`src/rtl/comp1_cell.sv`:
```
// Cascadable unsigned magnitude-comparator slice: x = a>b, y = a<b, z = a==b, all gated by e.
// REG_OUT=1 gives 1-cycle latency, REG_OUT=0 is combinational; no backpressure, accepts every cycle.
module comp1_cell #(
  parameter int WIDTH   = 1,
  parameter bit REG_OUT = 1'b1
) (
  input  logic             clk,
  input  logic             rst,
  output logic             x,
  output logic             y,
  output logic             z,
  input  logic [WIDTH-1:0] a,
  input  logic [WIDTH-1:0] b,
  input  logic             e
);

  logic x_n;
  logic y_n;
  logic z_n;

  always_comb begin
    x_n = e & (a > b);
    y_n = e & (a < b);
    z_n = e & (a == b);
  end

  generate
    if (REG_OUT) begin : g_reg
      always_ff @(posedge clk or posedge rst) begin
        if (rst) begin
          x <= 1'b0;
          y <= 1'b0;
          z <= 1'b0;
        end else begin
          x <= x_n;
          y <= y_n;
          z <= z_n;
        end
      end
    end else begin : g_comb
      // Reset still masks the flags so a chain reads all-zero while held in reset.
      always_comb begin
        x = x_n & ~rst;
        y = y_n & ~rst;
        z = z_n & ~rst;
      end
    end
  endgenerate

endmodule

```
`config.mk`:
```
export PLATFORM = asap7
export DESIGN_NAME = comp1_cell
export DESIGN_NICKNAME = d
export VERILOG_FILES = /design/src/rtl/comp1_cell.sv
export SDC_FILE = /design/constraint.sdc
export NUM_CORES = 1
export LEC_CHECK = 0
export BUFFER_PORTS_ARGS = -buffer_cell BUFx4_ASAP7_75t_R
export CAP_MARGIN = 20
export CORE_AREA = 1 1 5.1 5.3
export CORNER = TC
export CTS_CLUSTER_DIAMETER = 50
export DETAILED_ROUTE_END_ITERATION = 12
export DIE_AREA = 0 0 6.1 6.3
export GPL_TIMING_DRIVEN = 0
export SLEW_MARGIN = 10
export SYNTH_ARGS = -nofsm -noshare
export SYNTH_HDL_FRONTEND = slang
export SYNTH_SLANG_ARGS = --single-unit
```
`constraint.sdc`:
```
# times in ps, capacitances in fF
create_clock -name clk -period 110 [get_ports clk]
set_input_delay 33 -clock clk [delete_from_list [all_inputs] [get_ports clk]]
set_output_delay 33 -clock clk [all_outputs]
set_load 1 [all_outputs]
```
# ---- After elaboration in Yosys (flattened, before gate mapping)
# Index checks and enable logic that the tools add are counted.
dict set report classes {
  n_lt_le_gt_ge 2
  n_bitwise 3
  n_eq_ne 1
}
# cell count
set op_table {}
lappend op_table {{bitwise AND 1 bit} 3}
lappend op_table {{== test 1 bit} 1}
lappend op_table {{> comparator 1 bit} 1}
lappend op_table {{less-than comparator 1 bit} 1}
dict set report totals {
  ff_bits 3
  elab_cells 9
}

# ---- Longest topological paths before layout
dict set report logic_depth {
  ltp_word 2
  mapped_depth 2
}

# ---- Worst setup path after synthesis
# No wires, ideal clock.
dict set report synth_timing {
  path_kind {reg2out}
  start {reg x}
  end {out x}
  arrival_ps 62.9
  required_time_ps 77.0
  setup_slack_ps 14.1
  path_buffers 0
  stages_incl_launch_ff 2
  path_cell_list {DFFASRHQNx1 > INVx1}
}
# element line
set synth_rtl {}
lappend synth_rtl {{start: declaration} 9} ;# output logic x,
lappend synth_rtl {{start signal: assignment} 35} ;# x <= x_n;
# No word-level cell between the ends.

# ---- Worst setup path after layout
dict set report layout_timing {
  start {reg z}
  end {out z}
}
# element line
set layout_rtl {}
lappend layout_rtl {{start: declaration} 11} ;# output logic z,
lappend layout_rtl {{start signal: assignment} 37} ;# z <= z_n;
# No word-level cell between the ends.

==> impl_metrics.ini <==
[status]
status = complete, but fails checks
violations = setup timing

[cts]
clock_sinks = 3
cts_inserted_buffers = 3
clk_pin_slew_ps = 9
htreeDepth = 1
postCtsHoldBufs = 0
cts_setup_buffers = 0
clock_path_buffers = 2
clockRootBuffer = BUFx2
tritoncts = built

[detailed_routing]
firstDrtPassIters = 2
via_count = 137
wl_m4_um = 6
wl_m2_um = 8
first_iter_violations = 1
route.detailed.drc = 0
drt-vias-per-instance = 2.40
wirelength_um = 29
wl_m3_um = 11
final_antenna_net_count = 0
wl_per_cell_um = 0.509

[worst_setup_path]
crit_arrival_ps = 119
required_ps = 77
start_kind = register
crit_fanout = 1
worstSetupPathType = register to output port
endpoint_kind = output port

[global_route]
overflow = 0
grt_max_degree = 4
grt_pass1_wl_um = 54
grt_use_total = 0.0133
grt_pass1_vias = 159

[power_and_ir_drop]
peakVddDrop_mv = 3.19
power_leakage_nw = 2.42
p_per_area_nw_per_um2 = 23000

[sta]
relSlewSlack = 0.923
worst_slew_pin_slew_ps = 24.7
rsz0062_at_grt = true
layout_setup_ws_ps = -41.6
hold_violations = 0
setup_viol = 3
finalCritPeriodShare = 1.38
max_freq_mhz = 6600
tns_ps = -124
drv_slew = 0
period_minus_slack_ps = 152
timing.hold.ws_ps = 7.22

[synthesis]
ys_ff_latch = 3
syn_area_per_cell_um2 = 0.139
netlist.area_leader.share = 0.586
synth_top_area_cell = DFFASRHQNx1
synth_cell_types = 6
syn_inst = 14
syn_area_um2 = 1.94
synth_seq_area_share = 0.586
synth_area_leaders = DFFASRHQNx1 (59%), INVx1 (14%), AND3x1 (9.0%)
synth_warnings = 1

[placement]
place_congestion = 0.457
io_buffers = 7
dp_hpwl_um = 28.2

[final_layout]
area_growth_pct = 104
drive_gt1_frac = 0.444
multiInputGateArea_um2 = 0.496
antenna_cells = 0
post-route-util = 0.241
final_nets = 33
seqCellArea_um2 = 1.14
fill_cells = 87

[die]
io-pin-count = 8
start_util = 0.118
die_w_um = 6.10
num_rows = 15
die_y_um = 6.30
coreArea_um2 = 16.4
die_area_um2 = 38.4

[flow_run]
drv_cap = 0

[worst_hold_path]
hold_path.class = input port to asynchronous set/reset pin
## stage by stage
| step | worst slack (ps) | total power [W] | cell area, µm² | cells |
|---|---|---|---|---|
| 6_report | -41.6 | 0.0000909 | 3.95 | 57 |
| 5_1_grt | -46.8 | 0.0000963 | 3.95 | 57 |
| 4_1_cts | -42.6 | 0.0000910 | 3.95 | 57 |
| 3_5_place_dp | -9.13 | 0.0000388 | 3.62 | 53 |
| 3_3_place_gp | -8.22 | 0.0000385 | 3.62 | 53 |
| 2_1_floorplan | 14.1 | 0.0000303 | 2.03 | 16 |
## power breakdown
group          internal [W]  switching (W)   total, W  leakage [nW]
clock network     0.0000362      0.0000161  0.0000523         0.273
registers         0.0000232    0.000000445  0.0000237         0.464
logic            0.00000903     0.00000592  0.0000149          1.69
## synthesized netlist by cell type
cell type and instances:
INVx1 6, XNOR2x1 1, DFFASRHQNx1 3, TIEHIx1 1, AND2x4 1, AND3x1 2
## registers in the layout (all words and copies together), names as in the netlist
signal	count
z	1
y	1
x	1
## worst max-delay path, cell delays in order, from the launching register on
cell         delay, ps
DFFASRHQNx1         53
INVx1               13
BUFx4f              18
## final timing paths
| path | from | to | depth (start not counted) |
|---|---|---|---|
| max | z | z | 2 |
| min in group clk | a | x | 2 |
| min | rst | z | 2 |
| max in group asynchronous | rst | y | 2 |
## cell type report
cell class	instances	area share
clock buffer	4	0.0738
tie	3	0.0332
sequential	3	0.288
multi-input combinational	4	0.125
tap	30	0.221
inverter	6	0.0664
timing repair buffer	7	0.192
## layout by cell type (no fill, tap or decap)
master       instances
AND2x4               1
AND3x1               2
BUFx2                4
BUFx4                4
BUFx4f               3
DFFASRHQNx1          3
INVx1                6
TIEHIx1              3
XNOR2x1              1
## repair_timing
item	in CTS	in global routing
gates cloned	0	0
gates resized for setup	3	0
endpoints found under the setup margin	3	3
hold endpoints to repair	0	0
## kinds of logic (layout without fill, tap and decap cells)
group                     Yosys count  count (layout)  share of synthesized area
and+or+nand+nor                     3               3                      0.165
other                               1               3                     0.0226
DFF                                 3               3                      0.586
buffers and inverters               6              17                      0.135
xor gates and xnor gates            1               1                     0.0902
## layer usage
metal,GRT usage,up-vias,part of all wire
M3,0.0171,10,0.38
M4,0.0126,6,0.21
M1,-,57,-
M2,0.0164,64,0.28
M6,0,0,0
M7,0,-,0
M5,0.0229,0,0.10
Note: power is estimated with default switching activity, not from simulation.
